===== src/rtl/cmd_pkg.sv =====
// Shared definitions for the host command frame parser: FSM states,
// error codes and the default frame start marker.
package cmd_pkg;

  typedef enum logic [2:0] {
    ST_IDLE,
    ST_CMD,
    ST_LEN,
    ST_PAYLOAD,
    ST_CSUM,
    ST_HOLD
  } state_t;

  typedef logic [1:0] err_t;

  localparam err_t ERR_NONE    = 2'd0;
  localparam err_t ERR_LEN     = 2'd1;
  localparam err_t ERR_CSUM    = 2'd2;
  localparam err_t ERR_TIMEOUT = 2'd3;

  localparam logic [7:0] DEFAULT_SYNC_BYTE = 8'hAA;

  // Error counter stops at 255 instead of wrapping.
  function automatic logic [7:0] sat_inc8(input logic [7:0] v);
    return (v == 8'hFF) ? v : v + 8'd1;
  endfunction

endpackage


===== src/rtl/cmd_timeout_counter.sv =====
// Inter-byte timeout: counts enabled idle cycles since the last clear and
// pulses 'expired' on the cycle the count would reach TIMEOUT_CYCLES.
module cmd_timeout_counter #(
  parameter int TIMEOUT_CYCLES = 1024
) (
  input  logic clk,
  input  logic rst_n,
  input  logic clear,
  input  logic enable,
  output logic expired
);

  generate
    if (TIMEOUT_CYCLES == 0) begin : g_off
      logic unused_inputs;
      assign unused_inputs = ^{clk, rst_n, clear, enable};
      assign expired       = 1'b0;
    end else begin : g_on
      localparam int CW = $clog2(TIMEOUT_CYCLES + 1);
      logic [CW-1:0] count_reg;
      logic          terminal;

      // A clear on the terminal cycle wins: the byte arrived in time.
      assign terminal = enable && !clear && (count_reg == CW'(TIMEOUT_CYCLES - 1));
      assign expired  = terminal;

      always_ff @(posedge clk or negedge rst_n) begin
        if (!rst_n) begin
          count_reg <= '0;
        end else if (clear || !enable || terminal) begin
          count_reg <= '0;
        end else begin
          count_reg <= count_reg + CW'(1);
        end
      end
    end
  endgenerate

endmodule


===== src/rtl/cmd_frame_parser.sv =====
// Frames the FX2 command byte stream as SYNC/CMD/LEN/payload/[XOR checksum]
// and holds one complete command for the register file until acknowledged.
module cmd_frame_parser
  import cmd_pkg::*;
#(
  parameter int         MAX_PAYLOAD    = 8,
  parameter logic [7:0] SYNC_BYTE      = DEFAULT_SYNC_BYTE,
  parameter bit         CHECKSUM_EN    = 1'b1,
  parameter int         TIMEOUT_CYCLES = 1024
) (
  input  logic                     clk,
  input  logic                     reset_n,
  input  logic                     in_valid,
  input  logic [7:0]               in_data,
  output logic                     in_ready,
  output logic                     cmd_rdy,
  input  logic                     cmd_ack,
  output logic [7:0]               cmd_code,
  output logic [5:0]               cmd_len,
  output logic [8*MAX_PAYLOAD-1:0] cmd_payload,
  output logic                     err_pulse,
  output logic [1:0]               err_code,
  output logic [7:0]               err_count
);

  localparam logic [7:0] MAX_LEN = 8'(MAX_PAYLOAD);

  state_t                   state_reg, state_next;
  logic [7:0]               code_reg, code_next;
  logic [5:0]               len_reg, len_next;
  logic [8*MAX_PAYLOAD-1:0] payload_reg, payload_next;
  logic [5:0]               idx_reg, idx_next;
  logic [7:0]               xor_reg, xor_next;
  logic                     err_pulse_reg, err_pulse_next;
  err_t                     err_code_reg, err_code_next;
  logic [7:0]               err_count_reg, err_count_next;

  logic                     accept;
  logic                     timer_en;
  logic                     timer_expired;
  logic                     err_raise;
  err_t                     err_sel;
  logic [MAX_PAYLOAD-1:0]   byte_we;

  assign accept   = in_valid && in_ready;
  assign timer_en = (state_reg == ST_CMD) || (state_reg == ST_LEN) ||
                    (state_reg == ST_PAYLOAD) || (state_reg == ST_CSUM);

  cmd_timeout_counter #(
    .TIMEOUT_CYCLES(TIMEOUT_CYCLES)
  ) u_timeout (
    .clk    (clk),
    .rst_n  (reset_n),
    .clear  (accept),
    .enable (timer_en),
    .expired(timer_expired)
  );

  // One write strobe per payload slot, selected by the running byte index.
  generate
    for (genvar gi = 0; gi < MAX_PAYLOAD; gi++) begin : g_byte_we
      assign byte_we[gi] = (state_reg == ST_PAYLOAD) && accept && (idx_reg == 6'(gi));
    end
  endgenerate

  always_comb begin
    state_next     = state_reg;
    code_next      = code_reg;
    len_next       = len_reg;
    payload_next   = payload_reg;
    idx_next       = idx_reg;
    xor_next       = xor_reg;
    err_pulse_next = 1'b0;
    err_code_next  = err_code_reg;
    err_count_next = err_count_reg;
    err_raise      = 1'b0;
    err_sel        = ERR_NONE;

    for (int i = 0; i < MAX_PAYLOAD; i++) begin
      if (byte_we[i]) payload_next[i*8 +: 8] = in_data;
    end

    case (state_reg)
      ST_IDLE: begin
        if (accept && (in_data == SYNC_BYTE)) begin
          state_next   = ST_CMD;
          payload_next = '0;
        end
      end
      ST_CMD: begin
        if (accept) begin
          code_next  = in_data;
          xor_next   = in_data;
          state_next = ST_LEN;
        end
      end
      ST_LEN: begin
        if (accept) begin
          if ((in_data == 8'd0) || (in_data > MAX_LEN)) begin
            err_raise  = 1'b1;
            err_sel    = ERR_LEN;
            state_next = ST_IDLE;
          end else begin
            len_next   = in_data[5:0];
            xor_next   = xor_reg ^ in_data;
            idx_next   = '0;
            state_next = ST_PAYLOAD;
          end
        end
      end
      ST_PAYLOAD: begin
        if (accept) begin
          xor_next = xor_reg ^ in_data;
          idx_next = idx_reg + 6'd1;
          if ((idx_reg + 6'd1) == len_reg) begin
            state_next = CHECKSUM_EN ? ST_CSUM : ST_HOLD;
          end
        end
      end
      ST_CSUM: begin
        if (accept) begin
          if (in_data == xor_reg) begin
            state_next = ST_HOLD;
          end else begin
            err_raise  = 1'b1;
            err_sel    = ERR_CSUM;
            state_next = ST_IDLE;
          end
        end
      end
      ST_HOLD: begin
        if (cmd_ack) state_next = ST_IDLE;
      end
      default: state_next = ST_IDLE;
    endcase

    // Expiry only fires on cycles without an accepted byte.
    if (timer_expired) begin
      err_raise  = 1'b1;
      err_sel    = ERR_TIMEOUT;
      state_next = ST_IDLE;
    end

    if (err_raise) begin
      err_pulse_next = 1'b1;
      err_code_next  = err_sel;
      err_count_next = sat_inc8(err_count_reg);
    end
  end

  always_ff @(posedge clk or negedge reset_n) begin
    if (!reset_n) begin
      state_reg     <= ST_IDLE;
      code_reg      <= '0;
      len_reg       <= '0;
      payload_reg   <= '0;
      idx_reg       <= '0;
      xor_reg       <= '0;
      err_pulse_reg <= 1'b0;
      err_code_reg  <= ERR_NONE;
      err_count_reg <= '0;
    end else begin
      state_reg     <= state_next;
      code_reg      <= code_next;
      len_reg       <= len_next;
      payload_reg   <= payload_next;
      idx_reg       <= idx_next;
      xor_reg       <= xor_next;
      err_pulse_reg <= err_pulse_next;
      err_code_reg  <= err_code_next;
      err_count_reg <= err_count_next;
    end
  end

  assign in_ready    = (state_reg != ST_HOLD);
  assign cmd_rdy     = (state_reg == ST_HOLD);
  assign cmd_code    = code_reg;
  assign cmd_len     = len_reg;
  assign cmd_payload = payload_reg;
  assign err_pulse   = err_pulse_reg;
  assign err_code    = err_code_reg;
  assign err_count   = err_count_reg;

endmodule


===== config.mk =====
export PLATFORM = ihp-sg13g2
export DESIGN_NAME = cmd_frame_parser
export DESIGN_NICKNAME = d
export VERILOG_FILES = /design/src/rtl/cmd_pkg.sv /design/src/rtl/cmd_timeout_counter.sv /design/src/rtl/cmd_frame_parser.sv
export SDC_FILE = /design/constraint.sdc
export NUM_CORES = 1
export LEC_CHECK = 0
export ABC_AREA = 0
export BUFFER_PORTS_ARGS = -buffer_cell sg13g2_buf_2
export CAP_MARGIN = 20
export CORE_AREA = 24 24 185 188
export DETAILED_ROUTE_END_ITERATION = 10
export DIE_AREA = 0 0 209 212
export GPL_TIMING_DRIVEN = 0
export PLACE_DENSITY = 0.64
export SLEW_MARGIN = 20
export SYNTH_ARGS = -nofsm -noshare
export SYNTH_HDL_FRONTEND = slang
export SYNTH_SLANG_ARGS = --single-unit

===== constraint.sdc =====
create_clock -name clk -period 2.4 [get_ports clk]
set_clock_uncertainty 0.2 [all_clocks]
set_input_delay 0.24 -clock clk [delete_from_list [all_inputs] [get_ports clk]]
set_output_delay 0.24 -clock clk [all_outputs]
set_load 0.05 [all_outputs]

# Word-level counts from Yosys, hierarchy flattened
# Index checks and enable logic that the tools add are counted.
# word_totals
regBits,117
# classes
n_eq_ne,29
add_sub_neg,3
mux,44
bitwise_logic,3
reduce_logical,32
magnitude_cmp,1
# op_table
op,count
two-way mux 64 bit,2
two-way mux 8 bit,12
two-way mux 3 bit,9
"== test 6 x 3 -> 1 bit, second input constant",4
case mux 8 bit (3 select lines),1
two-way mux 6 bit,3
case mux 3 bit (6 select lines),1
"== test 8 bit, second input constant",2
"inequality test 3 x 2 -> 1 bit, second input constant",5
logical AND 1 bit,13
"== test 6 x 2 -> 1 bit, second input constant",2
case mux 6 bit (2 select lines),1
"adder 11 x 1 -> 11 bit, second input constant",1
"== test 11 x 10 -> 1 bit, second input constant",1
two-way mux 11 bit,1
"adder 8 x 1 -> 8 bit, second input constant",1
== test 8 bit,1
"greater-than comparator 8 x 4 -> 1 bit, second input constant",1
zero test 8 bit,1
two-way mux 1 bit,8
two-way mux 2 bit,4
"inequality test 2 bit, second input constant",4
bitwise XOR 8 bit,1
AND reduction 7 bit,1
other kinds (21),32

# Depth between registers and ports, before layout
# Gate-level depths: netlist of the first run.
# depth
word_depth,8
depth_mapped,9
ltp_nobuf,6

# By module
# From an unflattened synthesis of the first run, not the netlist that was laid out.
# hier_totals
hier_cells,611
area_unflattened_um2,10604.8
# by_module_without_submodules
module,cells_per_inst,area_each_um2,n_inst,seq_area_each_um2
cmd_frame_parser,555,9590.5,1,5192.8
cmd_timeout_counter,56,1014.2,1,538.9

# Worst setup path before layout of the first run
# OpenSTA, ideal clock, no wires.
# synth_timing
kind,register to output
from,register state_reg[2]
to,output cmd_rdy
slack_ns,0.784
t_required_ns,1.960
stages_incl_launch_ff,5
t_arrival_ns,1.176
path_cell_list,dfrbpq_1 -> buf_4 -> buf_1 -> nand3_1 -> inv_1
# synth_between
elab_chain_len,1
# synth_rtl
element,line,rtl
from (decl),cmd_frame_parser.sv:28,"state_t state_reg, state_next;"
from (signal assigned),cmd_frame_parser.sv:163,state_reg <= state_next;
== test 3 bit,cmd_frame_parser.sv:176,assign cmd_rdy = (state_reg == ST_HOLD);
to (decl),cmd_frame_parser.sv:16,"output logic cmd_rdy,"
# No other way between the ends.

# Final worst setup path of the first run
# layout_timing
from,register idx_reg[1]
to,register state_reg[2]
# layout_between
elab_chain_len,4
# layout_rtl
element,line,rtl
from (decl),cmd_frame_parser.sv:32,"logic [5:0] idx_reg, idx_next;"
from (signal assigned),cmd_frame_parser.sv:167,idx_reg <= idx_next;
adder 6 x 1 -> 6 bit,cmd_frame_parser.sv:115,if ((idx_reg + 6'd1) == len_reg) begin
== test 6 bit,cmd_frame_parser.sv:115,
inequality test 3 x 1 -> 1 bit (no line),n/a,
AND reduction 7 bit (no line),n/a,
# No other way between the ends.
# A chain may end at the register's enable or synchronous reset.

==> out/metrics.yaml, run 1 <==
logic_synthesis:
  synthTopCellsByArea: "dfrbpq_1 (55%), mux2_1 (11%), and2_1 (6.1%)"
  synthCells: 555
  netlist_area_sq_um: 10500
  synth-compound-area-share_pct: 5.91
  synthSimpleGateAreaFrac_pct: 19.2
  synth_top_cell_area_share_pct: 54.6
  yosysTopAreaCell: "dfrbpq_1"
  synthMuxAreaShare_pct: 11.4
  ys_seq_area_share_pct: 54.6
  synth_nets: 567
  ys_types: 32
  synth_seq_cells: 117
  synth_ff_type: "dfrbpq_1"
  synthXorXnorAreaFrac_pct: 3.74
  synth.most_common_cell: "dfrbpq_1"
  avgSynthCellArea_sq_um: 18.9
  synth_commonest_cells: "dfrbpq_1 (117), and2_1 (70), mux2_1 (66)"
  synth_comb_area_leader: "simple AND/OR/NAND/NOR gates"
  synth.yosys.warnings: 1
route:
  drc: 0
  wl_metal4_um: 722
  routed-wl-metal3_um: 10900
  final_antenna_net_count: 0
  metal2_length_um: 12500
  wl_um: 24000
  first_iter_violations: 322
  wl_per_cell_um: 31.4
  top_layer: "Metal4"
  vias: 4688
  avgViaCountPerCell: 6.13
  dr.pass1.iters: 4
run_status:
  violations: "fanout limit"
  outcome: "finished, violations left"
grt:
  grt-ovfl-total: 0
  grt_start_max_net_pins: 17
  antenna_found_initial: 0
  grt_pass1_vias: 4979
  grt_pass1_wl_um: 36700
  grt_usage_pct: 7.33
clock_network:
  worstSkewPairLatency_ns: 0.37
  cts-root-buf: "buf_8"
  cts_buffers: 49
  clk_path_buf_depth: 3
  path_clk_slew_ns: 0.02
  cts_setup_buffers: 0
  cts.sinks: 117
  tritoncts: "done"
  htreeDepth: 5
timing:
  tns_ns: 0
  period_needed_ns: 2.01
  timing.final.crit_share_pct: 83.8
  fmax_mhz: 497
  worst_pin_slew_ns: 0.412
  fin_ws_ns: 0.388
  maxSlewHeadroom_pct: 83.6
  rsz0062_at_grt: "false"
  hold_viol: 0
  finalSetupViolCount: 0
  finalMaxSlewViolations: 0
  drv_fanout: 1
setup_path:
  r2r-start: "idx_reg[1]"
  end_kind: "flip-flop"
  cp.required_ns: 2.45
  cp-start-kind: "flip-flop"
  critPathMaxFanout: 8
  path_class: "flip-flop to flip-flop"
  cp.arrival_ns: 2.07
  critPathLaunch: "idx_reg[1]"
floorplan:
  die_x_um: 209
  start_util_pct: 41.1
  core.rowCount: 42
  die_area_sq_um: 44300
  ios: 103
  die_h_um: 212
  tap_cells: 0
  core_area_sq_um: 25500
placed_design:
  port_buffers: 100
  pre_cts_slack_ns: 0.155
  gp_congestion: 0.544
  dp_hpwl_um: 18000
power_and_ir_drop:
  p_sw_mw: 1.81
  p_int_mw: 5.62
  pwr-share-seq_pct: 44.1
  p_leak_nw: 865
  peakVddDrop_mv: 8.17
  p_sw_share_pct: 24.4
  powerDensity_nw_per_um2: 557
  pwr-share-comb_pct: 18.7
  p_clk_share_pct: 37.2
layout:
  largest_register_ffs: 64
  antenna_cells_inserted: 0
  seqCellArea_sq_um: 5730
  n_fill_cell: 1413
  drive_above_1_share_pct: 23.0
  multi_input_area_sq_um: 4220
  finalCoreUtilization_pct: 52.3
  nets: 768
  area_growth_pct: 27.2
min_path:
  min_from: "in_data[6]"
  hp-class: "input port to flip-flop"
job:
  cap_violations: 0
through the flow:
step,instances,power (mW),area (sq um),hold WS [ns]
2_1_floorplan,555,4.22,10500,0.0589
3_3_place_gp,655,4.60,11400,0.0688
3_5_place_dp,703,4.67,11700,0.0773
4_1_cts,765,7.47,13300,0.0526
5_1_grt,765,7.72,13300,0.0127
6_report,765,7.43,13300,0.0669
cell usage in the layout (no fill, tap or decap):
master	netlist	routed
buf_16	0	16
xor2_1	20	20
a221oi_1	4	4
buf_2	14	114
nand3_1	14	14
and2_2	1	1
a21oi_1	21	21
buf_8	3	36
or2_1	5	5
nor3_1	4	4
or4_1	2	2
dlygate4sd3_1	0	2
and2_1	70	70
nor4_2	3	3
and4_1	2	2
dfrbpq_1	117	117
nor2b_1	10	10
o21ai_1	25	25
nand2b_1	22	22
nor2_1	19	19
and3_1	4	4
or3_1	3	3
nand4_1	9	9
inv_1	17	28
mux2_1	66	66
a21o_1	2	2
nand3b_1	2	2
nor4_1	9	9
nor2_2	1	1
a22oi_1	11	11
buf_4	5	5
nand2_1	39	39
xnor2_1	7	7
buf_1	24	72
layer usage:
layer	vias up	GRT usage, %
Metal5	-	0
Metal4	0	0.0592
Metal3	98	11.8
Metal2	2204	18.1
Metal1	2386	-
cell families after synthesis:
logic type      count (synthesis)
flops                         117
mux                            66
xor+xnor                       27
compound gates                 63
simple gates                  219
buf+inv                        63
what timing repair did:
item / 4_1_cts / 5_1_grt
gates resized for setup: 0 / 0
hold buffers: 2 / 0
endpoints found under the hold margin: 1 / 0
power by group through the flow:
stage | registers, mW | logic, mW | clock network [mW]
after floorplan | 3.64 | 0.582 | 0
after global placement | 3.29 | 1.31 | 0
after detailed placement | 3.30 | 1.37 | 0
after CTS | 3.28 | 1.40 | 2.79
after global routing | 3.31 | 1.49 | 2.92
final | 3.28 | 1.39 | 2.76
final timing paths:
path / endpoint / slack (ns) / depth (start not counted)
min in group asynchronous: cmd_payload[8] / 0.19 / 3
max in group asynchronous: cmd_code[2] / 1.04 / 6
max: state_reg[2] / 0.39 / 10
min: cmd_payload[6] / 0.07 / 4
max reg2reg: state_reg[2] / 0.39 / 10
min reg2reg: cmd_code[0] / 0.08 / 2
layout make-up:
| cell class | instances | area share (%) |
|---|---|---|
| sequential | 117 | 43.0 |
| multi-input combinational | 375 | 31.6 |
| clock buffer | 49 | 11.3 |
| timing repair buffer | 150 | 9.66 |
| buffer | 46 | 3.33 |
| inverter | 17 | 0.694 |
| clock inverter | 11 | 0.449 |
critical path: stages, from the launching register on:
cell and delay [ns]:
dfrbpq_1 0.17, buf_2 0.08, buf_1 0.19, nand3_1 0.11, buf_1 0.13, mux2_1 0.14, a221oi_1 0.20, nor3_1 0.11
o21ai_1 0.11, a22oi_1 0.08, dlygate4sd3_1 0.39
(Power assumes the default switching activity.)
==> run 2: changes to the inputs <==
Clock period 2.4 ns to 1.87 ns, I/O delays scaled along.
==> run 2 against run 1 <==
  * The run still ends with fanout limit unresolved
  * Wire length is 2.0% higher
  * Non-clock buffer count rose by 16
  * Utilization grew 0.89 points
  * Die area unchanged
  * Critical path depth stayed put
  * Count of clock-buffer cells in the layout is the same
  * Sequential power is 28% higher
  * Sequential cell count is the same
  * Highest routed layer unchanged
==> out/metrics.yaml, run 2 (same netlist as run 1, synthesis figures left out) <==
run_status:
  outcome: "finished, violations left"  # unchanged
  violations: "fanout limit"  # unchanged
route:
  vias: 4749  # was 4688
  first_iter_violations: 297  # was 322
  wl_metal4_um: 766  # was 722 um
  avgViaCountPerCell: 6.08  # was 6.13
  wl_per_cell_um: 31.4  # about the same
  final_antenna_net_count: 0  # unchanged
  wl_um: 24500  # was 24000 um
  drc: 0  # unchanged
  routed-wl-metal3_um: 11000  # was 10900 um
  dr.pass1.iters: 4  # unchanged
  metal2_length_um: 12800  # was 12500 um
setup_path:
  cp-start-kind: "flip-flop"  # unchanged
  crit_path_cell_trace: "buf_8 > buf_4 > nand3b_1 > or2_1 > nor4_2 > buf_2 > nand2_1 > buf_2 > mux2_1 > and2_1"  # was buf_2 > buf_1 > nand3_1 > buf_1 > mux2_1 > a221oi_1 > nor3_1 > o21ai_1 > a22oi_1 > dlygate4sd3_1
  cp.buffers_inverters: 4  # unchanged
  end_kind: "flip-flop"  # unchanged
  cp.arrival_ns: 1.84  # was 2.07 ns
  cp.required_ns: 1.93  # was 2.45 ns
  slowest_delay_ns: 0.19  # was 0.39 ns
  critPathMaxFanout: 8  # unchanged
  path_delay_family: "simple AND/OR/NAND/NOR gates"  # was buffers and inverters
  cpMostUsedCell: "buf_2"  # was buf_1
  path_class: "flip-flop to flip-flop"  # unchanged
  crit_slowest_cell: "dfrbpq_2"  # was dlygate4sd3_1
placed_design:
  dp_hpwl_um: 18000  # unchanged
  port_buffers: 100  # unchanged
  place_inst: 703  # unchanged
  gp_congestion: 0.544  # unchanged
  dpl-instance-area_sq_um: 11700  # unchanged
power_and_ir_drop:
  peakVddDrop_mv: 9.82  # was 8.17 mV
  p_leak_nw: 856  # was 865 nW
  finalPower_mw: 9.57  # was 7.43 mW
  powerDensity_nw_per_um2: 705  # was 557 nW/um^2
clock_network:
  worstSkewPairLatency_ns: 0.37  # about the same
  tritoncts: "done"  # unchanged
  clk_path_buf_depth: 3  # unchanged
  cts-root-buf: "buf_8"  # unchanged
  htreeDepth: 5  # unchanged
  path_clk_slew_ns: 0.02  # about the same
  cts_buffers: 49  # unchanged
  cts.sinks: 117  # unchanged
min_path:
  hp-class: "input port to flip-flop"  # unchanged
timing:
  maxSlewHeadroom_pct: 82.9  # was 83.6%
  timing.final.crit_share_pct: 95.5  # was 83.8%
  finalMaxSlewViolations: 0  # unchanged
  fmax_mhz: 560  # was 497 MHz
  period_needed_ns: 1.79  # was 2.01 ns
  worst_pin_slew_ns: 0.428  # was 0.412 ns
  drv_fanout: 1  # unchanged
  hold_viol: 0  # unchanged
  finalSetupViolCount: 0  # unchanged
floorplan:
  die_area_sq_um: 44300  # unchanged
  die_h_um: 212  # unchanged
  core.rowCount: 42  # unchanged
  ios: 103  # unchanged
  start_util_pct: 41.1  # unchanged
  die_x_um: 209  # unchanged
  core_area_sq_um: 25500  # unchanged
  tap_cells: 0  # unchanged
layout:
  design_area_sq_um: 13600  # was 13300 sq um
  nets: 784  # was 768
  n_fill_cell: 1391  # was 1413
  seqCellArea_sq_um: 5730  # about the same
  final_cells: 781  # was 765
  antenna_cells_inserted: 0  # unchanged
  largest_register_ffs: 64  # unchanged
  drive_above_1_share_pct: 24.1  # was 23.0%
  multi_input_area_sq_um: 4220  # about the same
  final_cell_mix: "buf_2 (118), dfrbpq_1 (116), buf_1 (71)"  # was dfrbpq_1 (117), buf_2 (114), buf_1 (72)
  final_common_cell: "buf_2"  # was dfrbpq_1
  area_growth_pct: 29.4  # was 27.2%
grt:
  grt_pass1_vias: 4994  # was 4979
  antenna_found_initial: 0  # unchanged
  grt_usage_pct: 7.36  # was 7.33%
  grt_pass1_wl_um: 36800  # was 36700 um
  grt_start_max_net_pins: 17  # unchanged
  grt-ovfl-total: 0  # unchanged
job:
  cap_violations: 0  # unchanged
[run 2: through the flow]
stage / worst slack [ns] / hold WS [ns] / TNS (ns) / utilization, %
2_1_floorplan: 0.294 / 0.0589 / 0 / -
3_3_place_gp: -0.169 / 0.0688 / -16.98 / 44.6
3_5_place_dp: -0.322 / 0.0773 / -14.05 / 46.0
4_1_cts: 0.0181 / 0.00805 / 0 / 52.4
5_1_grt: -0.00544 / 0.00600 / -0.00980 / 53.1
6_report: 0.0840 / 0.0302 / 0 / 53.1
[run 2: final timing paths]
path	startpoint	to	slack [ns]	cells after the start
max	state_reg[1]	cmd_payload[12]	0.08	10
min	in_data[4]	cmd_payload[4]	0.03	4
max reg2reg	state_reg[1]	cmd_payload[12]	0.08	10
min reg2reg	cmd_code[0]	cmd_code[0]	0.08	2
max in group asynchronous	reset_n	cmd_code[2]	0.56	6
min in group asynchronous	reset_n	cmd_payload[8]	0.13	3
[run 2: layout make-up]
cell class	instances	area share (%)
sequential	117	42.3
multi-input combinational	375	31.1
timing repair buffer	167	11.2
clock buffer	49	11.1
buffer	45	3.18
inverter	17	0.682
clock inverter	11	0.441
[run 2: report_power, final]
group	switching (mW)	internal, mW
Clock	1.00	2.55
Sequential	0.212	4.00
Combinational	1.13	0.677
Total	2.34	7.23
[run 2: tightest hold or removal path: cells and delay by family]
family                 cells  cell delay, ns
multiplexers               1            0.13
AND/OR/NAND/NOR            1            0.08
buffers and inverters      2            0.18
[run 2: metal layers]
layer	up-vias	part of all wire [%]	global-route usage, %
Metal1	2413	-	-
Metal2	2219	52	18.2
Metal3	117	45	11.9
Metal4	0	3.1	0.0592
Metal5	-	0	0
[run 2: repair_timing]
item | 4_1_cts | 5_1_grt
hold buffers | 3 | 6
pin swaps | 3 | 10
hold endpoints to repair | 3 | 6
gates resized for setup | 0 | 16
setup buffers | 3 | 7
setup endpoints to repair | 15 | 78
==> run 3: changes to the inputs <==
Settings changed: BUFFER_PORTS_ARGS -buffer_cell sg13g2_buf_2 to not set, DONT_BUFFER_PORTS set to 1, PLACE_DENSITY 0.64 to 0.59.
==> run 3 against run 2 <==
  * Register-to-register slack about the same
  * Worst setup slack got worse by 0.064 ns
  * Largest cell class unchanged
  * Cell area decreased by 6.2%
  * The run ends with hold timing, fanout limit unresolved
  * Power down 1.7%
  * Wire length is 2.7% lower
  * Clock power barely moved
  * Non-clock buffer count shrank 110
  * Sequential power increased by 13%
  * Sequential cell count unchanged
  * Count of clock-buffer cells in the layout is the same
  * Critical path type is now flip-flop to output pin
  * Global-route usage is 0.14 points lower
  * Critical path depth decreased by 6
==> out/metrics.yaml, run 3 (same netlist as run 1, synthesis figures left out) <==
run_status:
  outcome: "finished, violations left"  # unchanged
  violations: "hold timing, fanout limit"  # was fanout limit
route:
  avgViaCountPerCell: 6.44  # was 6.08
  first_iter_violations: 190  # was 297
  drc: 0  # unchanged
  final_antenna_net_count: 0  # unchanged
  wl_per_cell_um: 35.6  # was 31.4 um
  dr.pass1.iters: 4  # unchanged
  wl_um: 23900  # was 24500 um
  vias: 4318  # was 4749
setup_path:
  cp.required_ns: 1.48  # was 1.93 ns
  r2r_cells: 10  # unchanged
  r2r-end: "cmd_payload[44]"  # was cmd_payload[12]
  critPathMaxFanout: 4  # was 8
  cp.arrival_ns: 1.46  # was 1.84 ns
  crit_path_cell_trace: "buf_8 > buf_16 > nand3_1 > inv_2"  # was buf_8 > buf_4 > nand3b_1 > or2_1 > nor4_2 > buf_2 > nand2_1 > buf_2 > mux2_1 > and2_1
  cp-start-kind: "flip-flop"  # unchanged
  path_delay_family: "simple AND/OR/NAND/NOR gates"  # unchanged
  slowest_delay_ns: 0.48  # was 0.19 ns
  cp.buffers_inverters: 3  # was 4
  crit_slowest_cell: "nand3_1"  # was dfrbpq_2
  reg2reg_slack_ns: 0.09  # was 0.08 ns
  end_kind: "output pin"  # was flip-flop
  r2r-start: "state_reg[1]"  # unchanged
  path_class: "flip-flop to output pin"  # was flip-flop to flip-flop
layout:
  multi_input_area_sq_um: 4230  # was 4220 sq um
  final_cells: 671  # was 781
  final_common_cell: "dfrbpq_1"  # was buf_2
  n_fill_cell: 1436  # was 1391
  area_growth_pct: 21.4  # was 29.4%
  antenna_cells_inserted: 0  # unchanged
  drive_above_1_share_pct: 13.3  # was 24.1%
  final_cell_mix: "dfrbpq_1 (114), and2_1 (70), mux2_1 (66)"  # was buf_2 (118), dfrbpq_1 (116), buf_1 (71)
  nets: 674  # was 784
  seqCellArea_sq_um: 5740  # was 5730 sq um
  largest_register_ffs: 64  # unchanged
timing:
  finalSetupViolCount: 0  # unchanged
  finalMaxSlewViolations: 0  # unchanged
  fin_ws_ns: 0.0203  # was 0.0840 ns
  hold_viol: 117  # was 0
  rsz0062_at_grt: "true"
  fmax_mhz: 541  # was 560 MHz
  period_needed_ns: 1.85  # was 1.79 ns
  tns_ns: 0  # unchanged
  worst_pin_slew_ns: 0.600  # was 0.428 ns
  maxSlewHeadroom_pct: 76.1  # was 82.9%
  drv_fanout: 1  # unchanged
  holdWs_ns: -0.276  # was 0.0302 ns
  timing.final.crit_share_pct: 98.9  # was 95.5%
min_path:
  hp-class: "input port to asynchronous set/reset pin"  # was input port to flip-flop
placed_design:
  port_buffers: 0  # was 100
  pre_cts_slack_ns: -0.335  # was -0.322 ns
  dp_hpwl_um: 17000  # was 18000 um
  gp_congestion: 0.518  # was 0.544
  place_inst: 583  # was 703
floorplan:
  core.rowCount: 42  # unchanged
  die_h_um: 212  # unchanged
  core_area_sq_um: 25500  # unchanged
  start_util_pct: 41.1  # unchanged
  ios: 103  # unchanged
  tap_cells: 0  # unchanged
  die_area_sq_um: 44300  # unchanged
  die_x_um: 209  # unchanged
clock_network:
  cts-root-buf: "buf_8"  # unchanged
  htreeDepth: 5  # unchanged
  tritoncts: "done"  # unchanged
  path_clk_slew_ns: 0.02  # about the same
  worstSkewPairLatency_ns: 0.37  # about the same
  hold_buffers: 12  # was 3
  clk_path_buf_depth: 3  # unchanged
  cts.sinks: 117  # unchanged
  cts_buffers: 49  # unchanged
grt:
  antenna_found_initial: 0  # unchanged
  grt_pass1_wl_um: 35400  # was 36800 um
  grt_pass1_vias: 4453  # was 4994
  grt-ovfl-total: 0  # unchanged
  grt_start_max_net_pins: 118  # was 17
  grt_usage_pct: 7.22  # was 7.36%
power_and_ir_drop:
  powerDensity_nw_per_um2: 739  # was 705 nW/um^2
  finalPower_mw: 9.40  # was 9.57 mW
  p_leak_nw: 894  # was 856 nW
  peakVddDrop_mv: 6.19  # was 9.82 mV
job:
  cap_violations: 0  # unchanged
## run 3: changes by cell type in the layout (fill, tap and decap cells not counted), moves of 2 or more
| cell | change |
|---|---|
| inv_1 | -2 |
| dfrbpq_2 | +2 |
| buf_4 | -9 |
| buf_1 | -10 |
| buf_8 | +3 |
| dfrbpq_1 | -2 |
| dlygate4sd3_1 | +3 |
| buf_16 | +3 |
| buf_2 | -100 |
## run 3: layout make-up
| class | count | area share [%] |
|---|---|---|
| Clock inverter | 11 | 0.470 |
| Buffer | 44 | 3.68 |
| Inverter | 17 | 0.784 |
| Timing Repair Buffer | 58 | 4.96 |
| Multi-Input combinational cell | 375 | 33.2 |
| Sequential cell | 117 | 45.1 |
| Clock buffer | 49 | 11.8 |
## run 3: timing repair
action / in CTS / in global routing
endpoints found under the setup margin: 34 / 74
endpoints found under the hold margin: 132 / 117
pin swaps: 3 / 7
setup buffers: 5 / 15
resized for setup: 23 / 11
## run 3: routing by layer
| metal | GRT usage [%] | up-vias | routed length, um |
|---|---|---|---|
| Metal4 | 0 | 0 | 400 |
| Metal5 | 0 | - | 0 |
| Metal2 | 18.3 | 2042 | 13000 |
| Metal3 | 11.3 | 77 | 10500 |
| Metal1 | - | 2199 | - |
## run 3: stage by stage
step                      util, %  cell area (sq um)
after floorplan                 -              10500
after global placement       41.1              10500
after detailed placement     41.9              10700
after CTS                    49.4              12600
after global routing         49.9              12700
final                        49.9              12700
## run 3: how the worst max path moves through the flow
stage / startpoint / end / slack [ns] / depth (start not counted)
CTS: state_reg[2] / cmd_rdy / -0.1 / 5
floorplan: u_timeout.g_on.count_reg[0] / err_count[2] / 0.29 / 8
detailed placement: in_data[1] / cmd_payload[45] / -0.34 / 10
global route: state_reg[0] / cmd_rdy / -0.06 / 4
global placement: state_reg[2] / cmd_rdy / 0.06 / 4
finish: state_reg[0] / cmd_rdy / 0.02 / 4
## run 3: where the power goes
part           switching, mW  internal (mW)
sequential             0.753           4.01
combinational          0.507          0.587
clock                  0.999           2.55
total                   2.26           7.14
